## src/rtl/add_sub_pkg.sv

```systemverilog
// Shared definitions for the add/subtract sequencer: state encoding, width helpers.
package add_sub_pkg;

   localparam logic [1:0] IDLE = 2'd0;
   localparam logic [1:0] RUN  = 2'd1;
   localparam logic [1:0] DONE = 2'd2;

   typedef enum logic [1:0] {
      StIdle = IDLE,
      StRun  = RUN,
      StDone = DONE
   } state_e;

   // Total operand width for a given slice width and slice count.
   function automatic int unsigned op_width(input int unsigned n, input int unsigned words);
      return n * words;
   endfunction

   // Slice index width; never below one bit so WORDS=1 still has a register.
   function automatic int unsigned idx_width(input int unsigned words);
      return (words <= 1) ? 1 : $clog2(words);
   endfunction

endpackage

```

## src/rtl/add_slice.sv

```systemverilog
// Combinational N-bit ripple adder slice shared across all slices of an operation.
module add_slice #(
   parameter int unsigned N = 4
) (
   input  logic [N-1:0] a,
   input  logic [N-1:0] b,
   input  logic         c_in,
   output logic [N-1:0] sum,
   output logic         c_out
);

   logic [N:0] full;

   assign full  = {1'b0, a} + {1'b0, b} + {{N{1'b0}}, c_in};
   assign sum   = full[N-1:0];
   assign c_out = full[N];

endmodule

```

## src/rtl/add_sub_sequencer.sv

```systemverilog
// Wide add/subtract built from one shared N-bit slice, LSB slice first, carry registered
// between slices. Optional signed-overflow output enabled by ADD_SUB_OVF_DETECT_EN.
module add_sub_sequencer
   import add_sub_pkg::*;
#(
   parameter int unsigned N     = 4,
   parameter int unsigned WORDS = 4,
   localparam int unsigned W    = op_width(N, WORDS)
) (
   input  logic         clk,
   input  logic         rst_n,
   input  logic         start,
   input  logic         sub,
   input  logic [W-1:0] a,
   input  logic [W-1:0] b,
   output logic         busy,
   output logic         done,
   output logic [W-1:0] result,
   output logic         c_out
`ifdef ADD_SUB_OVF_DETECT_EN
   ,
   output logic         ovf
`endif
);

   localparam int unsigned IW = idx_width(WORDS);
   localparam logic [IW-1:0] LAST_IDX = IW'(WORDS - 1);

   state_e state_q, state_d;

   logic [W-1:0]  a_q, a_d;
   logic [W-1:0]  b_q, b_d;
   logic          carry_q, carry_d;
   logic [IW-1:0] idx_q, idx_d;
   logic [W-1:0]  result_q, result_d;
   logic          c_out_q, c_out_d;

   logic [N-1:0]  slice_a;
   logic [N-1:0]  slice_b;
   logic [N-1:0]  slice_sum;
   logic          slice_cout;
   logic          last_slice;

   assign slice_a    = a_q[idx_q*N +: N];
   assign slice_b    = b_q[idx_q*N +: N];
   assign last_slice = (idx_q == LAST_IDX);

   add_slice #(
      .N (N)
   ) u_slice (
      .a     (slice_a),
      .b     (slice_b),
      .c_in  (carry_q),
      .sum   (slice_sum),
      .c_out (slice_cout)
   );

`ifdef ADD_SUB_OVF_DETECT_EN
   logic ovf_q, ovf_d;
   logic msb_cin;

   // Carry into the slice MSB recovered from its sum bit.
   assign msb_cin = slice_a[N-1] ^ slice_b[N-1] ^ slice_sum[N-1];
`endif

   // State register.
   always_ff @(posedge clk or negedge rst_n) begin
      if (!rst_n) begin
         state_q <= StIdle;
      end else begin
         state_q <= state_d;
      end
   end

   // Next-state logic.
   always_comb begin
      state_d = state_q;
      case (state_q)
         StIdle:  if (start) state_d = StRun;
         StRun:   if (last_slice) state_d = StDone;
         StDone:  state_d = StIdle;
         default: state_d = StIdle;
      endcase
   end

   // Status outputs decoded from state.
   always_comb begin
      busy = (state_q != StIdle);
      done = (state_q == StDone);
   end

   // Datapath next values: latch on accept, one slice per RUN cycle.
   always_comb begin
      a_d      = a_q;
      b_d      = b_q;
      carry_d  = carry_q;
      idx_d    = idx_q;
      result_d = result_q;
      c_out_d  = c_out_q;
`ifdef ADD_SUB_OVF_DETECT_EN
      ovf_d    = ovf_q;
`endif
      case (state_q)
         StIdle: begin
            if (start) begin
               a_d     = a;
               // Subtract as a + ~b + 1: invert b here, the +1 is the initial carry.
               b_d     = sub ? ~b : b;
               carry_d = sub;
               idx_d   = '0;
            end
         end
         StRun: begin
            result_d[idx_q*N +: N] = slice_sum;
            carry_d                = slice_cout;
            idx_d                  = idx_q + IW'(1);
            if (last_slice) begin
               c_out_d = slice_cout;
`ifdef ADD_SUB_OVF_DETECT_EN
               ovf_d   = msb_cin ^ slice_cout;
`endif
            end
         end
         default: ;
      endcase
   end

   // Datapath registers.
   always_ff @(posedge clk or negedge rst_n) begin
      if (!rst_n) begin
         a_q      <= '0;
         b_q      <= '0;
         carry_q  <= 1'b0;
         idx_q    <= '0;
         result_q <= '0;
         c_out_q  <= 1'b0;
`ifdef ADD_SUB_OVF_DETECT_EN
         ovf_q    <= 1'b0;
`endif
      end else begin
         a_q      <= a_d;
         b_q      <= b_d;
         carry_q  <= carry_d;
         idx_q    <= idx_d;
         result_q <= result_d;
         c_out_q  <= c_out_d;
`ifdef ADD_SUB_OVF_DETECT_EN
         ovf_q    <= ovf_d;
`endif
      end
   end

   assign result = result_q;
   assign c_out  = c_out_q;
`ifdef ADD_SUB_OVF_DETECT_EN
   assign ovf    = ovf_q;
`endif

endmodule

```

## config.mk

```make
export PLATFORM = ihp-sg13g2
export DESIGN_NAME = add_sub_sequencer
export DESIGN_NICKNAME = d
export VERILOG_FILES = /design/src/rtl/add_sub_pkg.sv /design/src/rtl/add_slice.sv /design/src/rtl/add_sub_sequencer.sv
export SDC_FILE = /design/constraint.sdc
export NUM_CORES = 1
export LEC_CHECK = 0
export ABC_CLOCK_PERIOD_IN_PS = 1700
export BUFFER_PORTS_ARGS = -buffer_cell sg13g2_buf_2
export CAP_MARGIN = 15
export CORE_MARGIN = 20
export CORE_UTILIZATION = 52
export CTS_CLUSTER_SIZE = 8
export DETAILED_ROUTE_END_ITERATION = 12
export GPL_TIMING_DRIVEN = 0
export PLACE_DENSITY = 0.76
export SLEW_MARGIN = 20
export SYNTH_ARGS = -nofsm -noshare
export SYNTH_HDL_FRONTEND = slang
export SYNTH_SLANG_ARGS = --single-unit
```

## constraint.sdc

```tcl
create_clock -name clk -period 1.7 [get_ports clk]
set_input_delay 0.17 -clock clk [delete_from_list [all_inputs] [get_ports clk]]
set_output_delay 0.17 -clock clk [all_outputs]
set_load 0.03 [all_outputs]
```

; Word-level counts from Yosys, hierarchy flattened
; Index checks and enable logic that the tools add are counted.
[word_totals]
input_bits = 36
word_cells = 37
out_inout_bits = 19
register_bits = 54
[op_classes]
shift = 4
n_addsub = 4
n_eq_ne = 5
bitwise_logic = 1
n_mux = 9
reduce_logical = 7
[ops]
columns = cell, count
row1 = $neg 4->34, 1
row2 = $shift 4x34->16 const A, 1
row3 = $shiftx 4x34->16, 1
row4 = $shiftx 16x5->4, 2
row5 = $bwmux 16, 1
row6 = $mux 16, 1
row7 = $not 16->16, 1
row8 = $pmux 2 s2, 2
row9 = $reduce_and 2->1, 4
row10 = $mux 2, 3
row11 = $add 4x4->5, 1
row12 = $add 5x1->5, 1
row13 = $eq 2x2->1 const B, 2
row14 = $ne 2x2->1 const B, 2
row15 = $reduce_bool 2->1, 2
row16 = $add 2x1->2 const B, 1
row17 = $eq 2x1->1 const B, 1
row18 = $logic_not 2->1, 1
row19 = $pmux 1 s2, 1
row20 = $mux 1, 1

; Logic depth before layout (Yosys ltp)
; Gate-level depths: netlist (run 1).
[depth]
ltp_word = 5
ltp_mapped = 7
depth_no_buf = 6

; Hierarchy
; A second synthesis (run 1) with hierarchy kept.
[unflattened]
cells_unflattened = 185
hier_area_um2 = 4740.9
[by_module_without_submodules]
columns = mod, seq_area_each_um2, area_each_um2, instances, cells_per_inst
row1 = add_sub_sequencer, 2645.4, 4497.8, 1, 164
row2 = add_slice, 0.0, 243.1, 1, 21

; Least setup slack after synthesis (run 1)
; OpenSTA, ideal clock, no wires.
[synth_timing]
path_type = register to register
from = register idx_q[0]
to = register result_q[11] (netlist: result[11])
arrival_time_ns = 1.235
setup_slack_ns = 0.346
path_stages_with_launch = 7
setup_time_ns = 0.119
required_ns = 1.581
n_path_buf = 1
period_less_slack_ns = 1.354
path_cell_list = dfrbpq_1 > buf_16 > mux4_1 > a22oi_1 > a221oi_1 > mux2_1 > or2_1
[synth_via]
elab_chain_len = 5
word_cells_on_any_way = 8
classes_between = add/sub: 3 / shift: 4 / mux: 1
[synth_rtl]
columns = element, line
row1 = start: declaration, add_sub_sequencer.sv:34  ; logic [IW-1:0] idx_q, idx_d;
row2 = start signal: assignment, add_sub_sequencer.sv:144  ; idx_q <= idx_d;
row3 = $shiftx 16x5->4 (on tied branches), "add_sub_sequencer.sv:44, add_sub_sequencer.sv:45"
row4 = $add 4x4->5, add_slice.sv:14  ; assign full = {1'b0, a} + {1'b0, b} + {{N{1'b0}}, c_in};
row5 = $add 5x1->5, add_slice.sv:14
row6 = $shiftx 4x34->16, add_sub_sequencer.sv:114  ; result_d[idx_q*N +: N] = slice_sum;
row7 = $bwmux 16 (*), add_sub_sequencer.sv:114
row8 = end signal: assignment, add_sub_sequencer.sv:145  ; result_q <= result_d;
row9 = end: declaration, add_sub_sequencer.sv:35  ; logic [W-1:0] result_q, result_d;
; Mark *: on every way between the ends. The rest lies on a longest branch, timed or not.
; A chain may end at the register's enable or synchronous reset.

; Worst setup path in the final report (run 1)
[layout_timing]
from = register idx_q[1]
to = register result_q[11] (netlist: result[11])
; The elaborated chain is that of the path after synthesis.

==> flow_summary.ini, run 1 <==
[worst_setup_path]
cpPeakStageDelay_ns = 0.25
r2r_slack_ns = 0.12
critPathKind = flop to flop
crit_top_cell = buf_1
ff2ff_path_depth = 9
startpoint_type = flop
endpoint_kind = flop
crit_arrival_ns = 1.70
crit_end = result[11]
path_max_fanout = 8
slowest_stage = mux4_1
crit_path_start = idx_q[1]
reg2reg_from = idx_q[1]
path_cells = buf_8 > buf_2 > buf_1 > mux4_1 > xor2_1 > buf_1 > nor2_1 > mux2_1 > or2_1
critPathRequiredTime_ns = 1.82
reg2reg_to = result[11]

[power_and_ir_drop]
p_leak_uw = 0.2328
p_seq_share_pct = 49.6
pwr-share-clk_pct = 8.1
swShare_pct = 29.60
p_int_uw = 4005
p_comb_share_pct = 42.4
switchingPower_uw = 1684
power_density_mw_per_mm2 = 1017
max-vdd-ir-drop_mv = 6.859

[die]
die_x_um = 136.3
die_h_um = 136.3
die-area_mm2 = 0.01858
core_area_mm2 = 0.008709
ios = 55
start_util_pct = 55.40
fp-row-count = 24
n_tap_cell = 0

[clock_tree]
clockRootBuffer = buf_4
cts_max_path_buffers = 2
clock_latency_ns = 0.24
clock_sinks = 54
htreeDepth = 3
cts-hold-fix-buffers = 0
clkTransAtPathRegs_ns = 0.05
cts_tree = done
cts_made_buffers = 9

[drt]
viasPerCell = 5.964
vias = 1825
drtIter0Drc = 57
drcViolationCount = 0
wl_per_cell_um = 28.15
drt-pass1-iter-count = 4
antenna_left = 0
wl_mm = 8.613

[sta]
skew_ns = 0.009304
final.setup.worst_slack_ns = 0.1189
worst_pin_slew_ns = 0.5232
drv_fanout = 0
hold_viol = 0
hold_ws_ns = 0.1169
fmax_mhz = 632.5
fin_tns_setup_ns = 0
rsz0062_at_grt = no
setup_viol = 0
finalCritPeriodShare_pct = 93.00
finalMaxSlewViolations = 0
slew_headroom_pct = 79.13
period_minus_slack_ns = 1.581

[synthesis]
ys_warn_count = 1
synth_cell_types = 25
syn_area_per_cell_um2 = 21.73
syn_inst = 222
synth_area_mm2 = 0.004824
synth_seq_cells = 54
syn_nets = 258
synth-seq-area-share_pct = 54.83

[placed_design]
placedCellCount = 294
pre_cts_ws_ns = -0.05871
hpwl_mm = 6.933
gp_congestion = 0.5087
portBuffers = 53

[global_route]
grt_pass1_vias = 1967
grt_use_total_pct = 6.613
grt_start_max_net_pins = 9
grt_pass1_wl_mm = 13.05
grt-ovfl-total = 0
antenna_found_initial = 0

[cells_and_area]
fillCellCount = 422
area_delta_synth_final_pct = 15.98
drive_gt1_share_pct = 22.22
diodes = 0
final_cells = 306
layout.nets = 342

[hold_path]
hp-class = primary input to flop

[run_status]
status = completed

[run]
cap_violations = 0
## cells in the mapped netlist
cell type,n,area (um^2)
nand4_1,1,10.89
buf_16,1,45.36
inv_1,5,27.22
buf_1,8,58.06
nand2_1,25,181.4
buf_2,1,9.072
nor3_1,2,18.14
nor2_1,6,43.55
and3_1,1,12.70
xor2_1,2,29.03
mux4_1,8,304.8
nand2b_1,5,45.36
mux2_1,32,580.6
a21o_1,1,12.70
o21ai_1,25,226.8
nor2b_1,3,27.22
nand3b_1,3,38.10
a21oi_1,2,18.14
dfrbpq_1,54,2645
or2_1,4,36.29
xnor2_1,21,304.8
nand3_1,6,54.43
a221oi_1,1,14.52
a22oi_1,3,32.55
buf_8,2,47.17
## per-stage QoR
step | cell area (um^2) | util [%] | power (uW)
final | 5596 | 64.25 | 5689
after global placement | 5305 | 60.92 | 5132
after floorplan | 4824 | - | 4624
after global routing | 5596 | 64.25 | 5998
after detailed placement | 5443 | 62.50 | 5256
after CTS | 5594 | 64.23 | 5732
## cells by family after synthesis
group / synth area share, %
xor+xnor: 6.920
simple gates: 9.703
mux: 18.35
flops: 54.83
compound gates: 6.316
buf+inv: 3.874
## layer usage
layer	wire [um]	up-vias	GRT usage [%]	share of wire, %
Metal1	-	994	-	-
Metal2	4520	793	16.82	52
Metal3	3874	38	10.39	45
Metal4	219	0	0	2.5
Metal5	0	-	0	0
## worst max-delay path, delay by kind of cell (launching register included)
kind,cells,cell delay [ns]
multiplexers,2,0.38
flip-flops,1,0.19
buffers and inverters,4,0.54
XOR/XNOR,1,0.13
AND/OR/NAND/NOR,2,0.22
## worst min path at each step
stage                   end   start  cells past startpoint  slack [ns]
global route        a_q[14]   a[14]                      2        0.10
finish              a_q[15]   a[15]                      2        0.12
global placement     b_q[2]  b_q[2]                      2        0.27
detailed placement   b_q[2]  b_q[2]                      2        0.28
floorplan            b_q[4]  b_q[4]                      2        0.26
CTS                 a_q[15]   a[15]                      2        0.11
## placed cells by master, fill, tap and decap left out
cell and instances:
a21oi_1 2, buf_2 56, nor2b_1 3, mux2_1 32, buf_16 1, nand2b_1 5, o21ai_1 25, and3_1 1
xnor2_1 21, dfrbpq_1 54, buf_8 2, a21o_1 1, buf_1 26, nor3_1 2, xor2_1 2, buf_4 9
nand2_1 25, nand3_1 6, a22oi_1 3, or2_1 4, a221oi_1 1, nand3b_1 3, mux4_1 8, inv_1 7
nand4_1 1, nor2_1 6
## flip-flops by register name, summed over array words and instances (netlist names)
name	cells
a_q	16
b_q	16
c_out	1
carry_q	1
idx_q	2
result	16
state_q	2
## what timing repair did
item | in CTS | in global routing
setup endpoints to repair | 4 | 1
gates resized for setup | 0 | 1
setup buffers | 1 | 0
pin swaps | 1 | 0
## area by class of cell
class	count	area (um^2)	area share, %
Inverter	5	27.22	0.4864
Clock buffer	9	130.6	2.335
Clock inverter	2	10.89	0.1946
Sequential cell	54	2645	47.28
Multi-Input combinational cell	151	1992	35.60
Timing Repair Buffer	73	629.6	11.25
Buffer	12	159.7	2.853
## power by group through the flow
stage / clock network (uW) / registers [uW] / logic, uW
5_1_grt: 512 / 2870 / 2620
3_3_place_gp: 0 / 2840 / 2300
3_5_place_dp: 0 / 2850 / 2410
4_1_cts: 475 / 2820 / 2430
2_1_floorplan: 0 / 2960 / 1660
6_report: 459 / 2820 / 2410
(Power assumes the default switching activity.)
==> inputs of run 2 (changes only) <==
Settings changed: REMOVE_ABC_BUFFERS from default to 1.
==> flow_summary.ini, run 2 (synthesis results as in run 1) <==
[cells_and_area]
drive_gt1_share_pct = 22.33
layout_commonest_cell = buf_2
final_cell_mix = buf_2, dfrbpq_1, mux2_1
layout.nets = 336
diodes = 0
area_delta_synth_final_pct = 13.80

[clock_tree]
clockRootBuffer = buf_4
clock_latency_ns = 0.23
cts_tree = done
cts_max_path_buffers = 2
clkTransAtPathRegs_ns = 0.05
clock_sinks = 54
cts_made_buffers = 9
htreeDepth = 3

[die]
n_tap_cell = 0
die-area_mm2 = 0.01858
die_x_um = 136.3
fp-row-count = 24
start_util_pct = 55.40
die_h_um = 136.3
core_area_mm2 = 0.008709
ios = 55

[worst_setup_path]
critPathKind = flop to flop
slowest_stage = mux4_1
critPathRequiredTime_ns = 1.82
crit_arrival_ns = 1.69
path_buf_inv = 2
startpoint_type = flop
path_cells = buf_1 > buf_4 > mux4_1 > o21ai_1 > a22oi_1 > xnor2_1 > mux2_1
path_max_fanout = 8
cp_top_family = multiplexers
cpPeakStageDelay_ns = 0.30
endpoint_kind = flop

[sta]
final.setup.worst_slack_ns = 0.1316
hold_viol = 0
finalCritPeriodShare_pct = 92.26
rsz0062_at_grt = no
fmax_mhz = 637.6
skew_ns = 0.003835
drv_fanout = 0
slew_headroom_pct = 79.46
worst_pin_slew_ns = 0.5151
finalMaxSlewViolations = 0
period_minus_slack_ns = 1.568
fin_tns_setup_ns = 0
setup_viol = 0

[global_route]
grt_start_max_net_pins = 9
antenna_found_initial = 0
grt_pass1_vias = 1891
grt_use_total_pct = 5.999
grt-ovfl-total = 0
grt_pass1_wl_mm = 11.99

[drt]
vias = 1791
antenna_left = 0
viasPerCell = 5.970
drt-pass1-iter-count = 4
drtIter0Drc = 38
drcViolationCount = 0
wl_mm = 7.903
wl_per_cell_um = 26.34

[power_and_ir_drop]
p_leak_uw = 0.2359
max-vdd-ir-drop_mv = 7.608
power_density_mw_per_mm2 = 1016

[hold_path]
hp-class = primary input to flop

[run_status]
status = completed

[placed_design]
hpwl_mm = 6.191
portBuffers = 54
gp_congestion = 0.5159
pre_cts_ws_ns = -0.2952

[run]
cap_violations = 0
run 2: path summary, 6_finish.rpt:
path / end / slack [ns] / from / cells after the start
worst max-delay path: result[2] / 0.13 / idx_q[1] / 7
worst min-delay path: a_q[0] / 0.12 / a[0] / 2
worst max register to register: result[2] / 0.13 / idx_q[1] / 7
worst min register to register: b_q[8] / 0.29 / b_q[8] / 2
max in group asynchronous: b_q[8] / 1.16 / rst_n / 3
min in group asynchronous: a_q[2] / 0.39 / rst_n / 3
run 2: per-layer routing:
metal | GRT usage [%] | wire, um | up-vias
Metal1 | - | - | 979
Metal2 | 14.63 | 4102 | 791
Metal3 | 9.904 | 3709 | 21
Metal4 | 0 | 91 | 0
Metal5 | 0 | 0 | -
run 2: repair_timing:
action                     CTS  global route
setup endpoints to repair   14            13
setup buffers                1             0
pin swaps                    1             1
gates resized for setup      1             3
hold buffers                 0             0
run 2: per-stage QoR:
stage	hold WS, ns	total power [uW]	cell area, um^2	std cells	utilization, %
finish	0.1239	5576	5490	300	63.04
global route	0.1049	5869	5490	300	63.04
CTS	0.1148	5599	5481	300	62.94
detailed placement	0.2769	5131	5336	289	61.27
global placement	0.2712	5053	5155	264	59.19
floorplan	0.2620	4539	4665	210	-
run 2: final cells by class:
class,instances,area (um^2)
inverters,5,27.22
clock inverters,2,10.89
flip-flops and latches,54,2647
repair buffers,79,682.2
fillers,429,3219
clock buffers,9,130.6
multi-input cells,151,1992
run 2: report_power, final:
group | internal [uW] | total (uW) | switching, uW
Clock | 199 | 455 | 256
Combinational | 1120 | 2290 | 1170
Sequential | 2610 | 2830 | 226
run 2: worst register-to-register path, stage by stage, from the launching register on:
cell and delay, ns:
dfrbpq_1 0.18, buf_1 0.18, buf_4 0.19, mux4_1 0.30
o21ai_1 0.14, a22oi_1 0.13, xnor2_1 0.19, mux2_1 0.14
==> inputs of run 3 (changes only) <==
Settings changed: ABC_AREA from default to 1, PLACE_DENSITY 0.76 to 0.77.
==> flow_summary.ini, run 3 <==
[run_status]
status = completed

[power_and_ir_drop]
power_uw = 5383
p_leak_uw = 0.2270
max-vdd-ir-drop_mv = 11.05
power_density_mw_per_mm2 = 976.5

[drt]
wl_per_cell_um = 24.15
antenna_left = 0
vias = 2011
wl_mm = 8.477
drcViolationCount = 0
drt-pass1-iter-count = 4
viasPerCell = 5.729
drtIter0Drc = 109

[worst_setup_path]
startpoint_type = flop
path_max_fanout = 8
crit_path_start = idx_q[0]
reg2reg_to = result[10]
reg2reg_from = idx_q[0]
critPathRequiredTime_ns = 1.82
crit_arrival_ns = 1.65
ff2ff_path_depth = 12
critPathKind = flop to flop
endpoint_kind = flop
r2r_slack_ns = 0.17

[global_route]
grt_use_total_pct = 6.675
grt_start_max_net_pins = 9
grt_pass1_wl_mm = 13.11
grt_pass1_vias = 2139
grt-ovfl-total = 0
antenna_found_initial = 0

[placed_design]
postPlaceCellArea_mm2 = 0.005349
hpwl_mm = 6.777
gp_congestion = 0.5089
portBuffers = 54

[synthesis]
yosysTopAreaCellShare_pct = 55.31
yosys-top-cells-count = dfrbpq_1, nor2_1, nand2_1
synth-seq-area-share_pct = 55.31
ys_warn_count = 1
synth_seq_cells = 54
synth_top_cell_by_area = dfrbpq_1
synth.area.top_cells = dfrbpq_1, mux2_1, nor2_1
synth_most_common_cell = dfrbpq_1
synth_area_mm2 = 0.004783
synth_cell_types = 24
synth_flop_cell = dfrbpq_1
syn_inst = 269
syn_area_per_cell_um2 = 17.78

[die]
die_h_um = 135.9
fp-row-count = 24
ios = 55
die-area_mm2 = 0.01847
die_x_um = 135.9
n_tap_cell = 0
start_util_pct = 55.19
core_area_mm2 = 0.008666

[cells_and_area]
post-route-util_pct = 63.61
layout.nets = 387
final_cell_mix = buf_2, dfrbpq_1, nor2_1
area_delta_synth_final_pct = 15.25
fillCellCount = 448
diodes = 0
finalInstanceArea_mm2 = 0.005512
layout_commonest_cell = buf_2
drive_gt1_share_pct = 24.50

[clock_tree]
clockRootBuffer = buf_4
clock_latency_ns = 0.23
clkTransAtPathRegs_ns = 0.05
clock_sinks = 54
cts_made_buffers = 9
cts_tree = done
cts_max_path_buffers = 2
cts-hold-fix-buffers = 0
htreeDepth = 3

[sta]
drv_fanout = 0
period_minus_slack_ns = 1.526
skew_ns = 0.003929
worst_pin_slew_ns = 0.3133
fin_tns_setup_ns = 0
hold_viol = 0
rsz0062_at_grt = no
finalCritPeriodShare_pct = 89.76
slew_headroom_pct = 87.50
finalMaxSlewViolations = 0
fmax_mhz = 655.4
setup_viol = 0

[hold_path]
hp-class = primary input to flop
holdPathStages = 2
min-delay-start = a[13]
min_to = a_q[13]

[run]
cap_violations = 0
## run 3: cell types whose count changed after synthesis, sizes merged, moves of 6 or more
cell / change
inv: +7
xnor2: -6
nor2: +39
o21ai: -18
mux2: -12
nand2: +24
mux4: -8
a21oi: +25
## run 3: worst max-delay path: stages (launching register included)
cell and delay [ns]:
dfrbpq_1 0.19, buf_1 0.13, nor2_2 0.08, buf_2 0.14, nand2_1 0.06, nand2_1 0.05, nor2_1 0.09, nand2_1 0.12
a21oi_2 0.11, nor2b_2 0.04, nor2b_2 0.08, xor2_1 0.19, mux2_1 0.14
## run 3: repair_timing
item | 4_1_cts | 5_1_grt
setup buffers | 0 | 1
resized for setup | 0 | 4
setup endpoints to repair | 0 | 10
## run 3: cell type report
type	instances	area, um^2	share of cell area (%)
clock inverter	2	10.89	0.1975
clock buffer	9	130.6	2.370
sequential	54	2645	47.99
inverter	12	68.95	1.251
multi-input combinational	194	1967	35.68
timing repair buffer	80	689.5	12.51
## run 3: worst max-delay path by stage
| stage | cells past startpoint | slack [ns] | endpoint |
|---|---|---|---|
| after floorplan | 4 | -0.23 | a_q[0] |
| after global placement | 4 | -0.55 | a_q[5] |
| after detailed placement | 16 | 0.07 | c_out |
| after CTS | 16 | 0.05 | c_out |
| after global routing | 15 | 0.03 | c_out |
| final | 12 | 0.17 | result[10] |
## run 3: cells by family after synthesis
family / Yosys count / share of synthesized area [%]
AO/OA/AOI/OAI: 41 / 8.151
XOR/XNOR: 20 / 6.070
buffers and inverters: 21 / 3.642
flip-flops: 54 / 55.31
multiplexers: 20 / 7.588
AND/OR/NAND/NOR: 113 / 19.23
## run 3: layer usage
metal	global-route usage (%)	up-vias	wire length (um)
Metal1	-	1087	-
Metal2	16.64	884	4273
Metal3	10.76	38	3941
Metal4	0	2	259
Metal5	0	-	2
## run 3: through the flow
step / std cells / hold WS, ns / worst slack, ns
after floorplan: 260 / 0.2670 / -0.2280
after global placement: 314 / 0.2844 / -0.5471
after detailed placement: 339 / 0.2954 / 0.06613
after CTS: 350 / 0.1078 / 0.04795
after global routing: 351 / 0.09807 / 0.02593
final: 351 / 0.1205 / 0.1741
## run 3: where the power goes
| part | switching (uW) | internal (uW) | total [uW] |
|---|---|---|---|
| Clock | 255 | 199 | 454 |
| Sequential | 215 | 2570 | 2780 |
| Combinational | 1270 | 880 | 2150 |
| Total | 1740 | 3640 | 5380 |
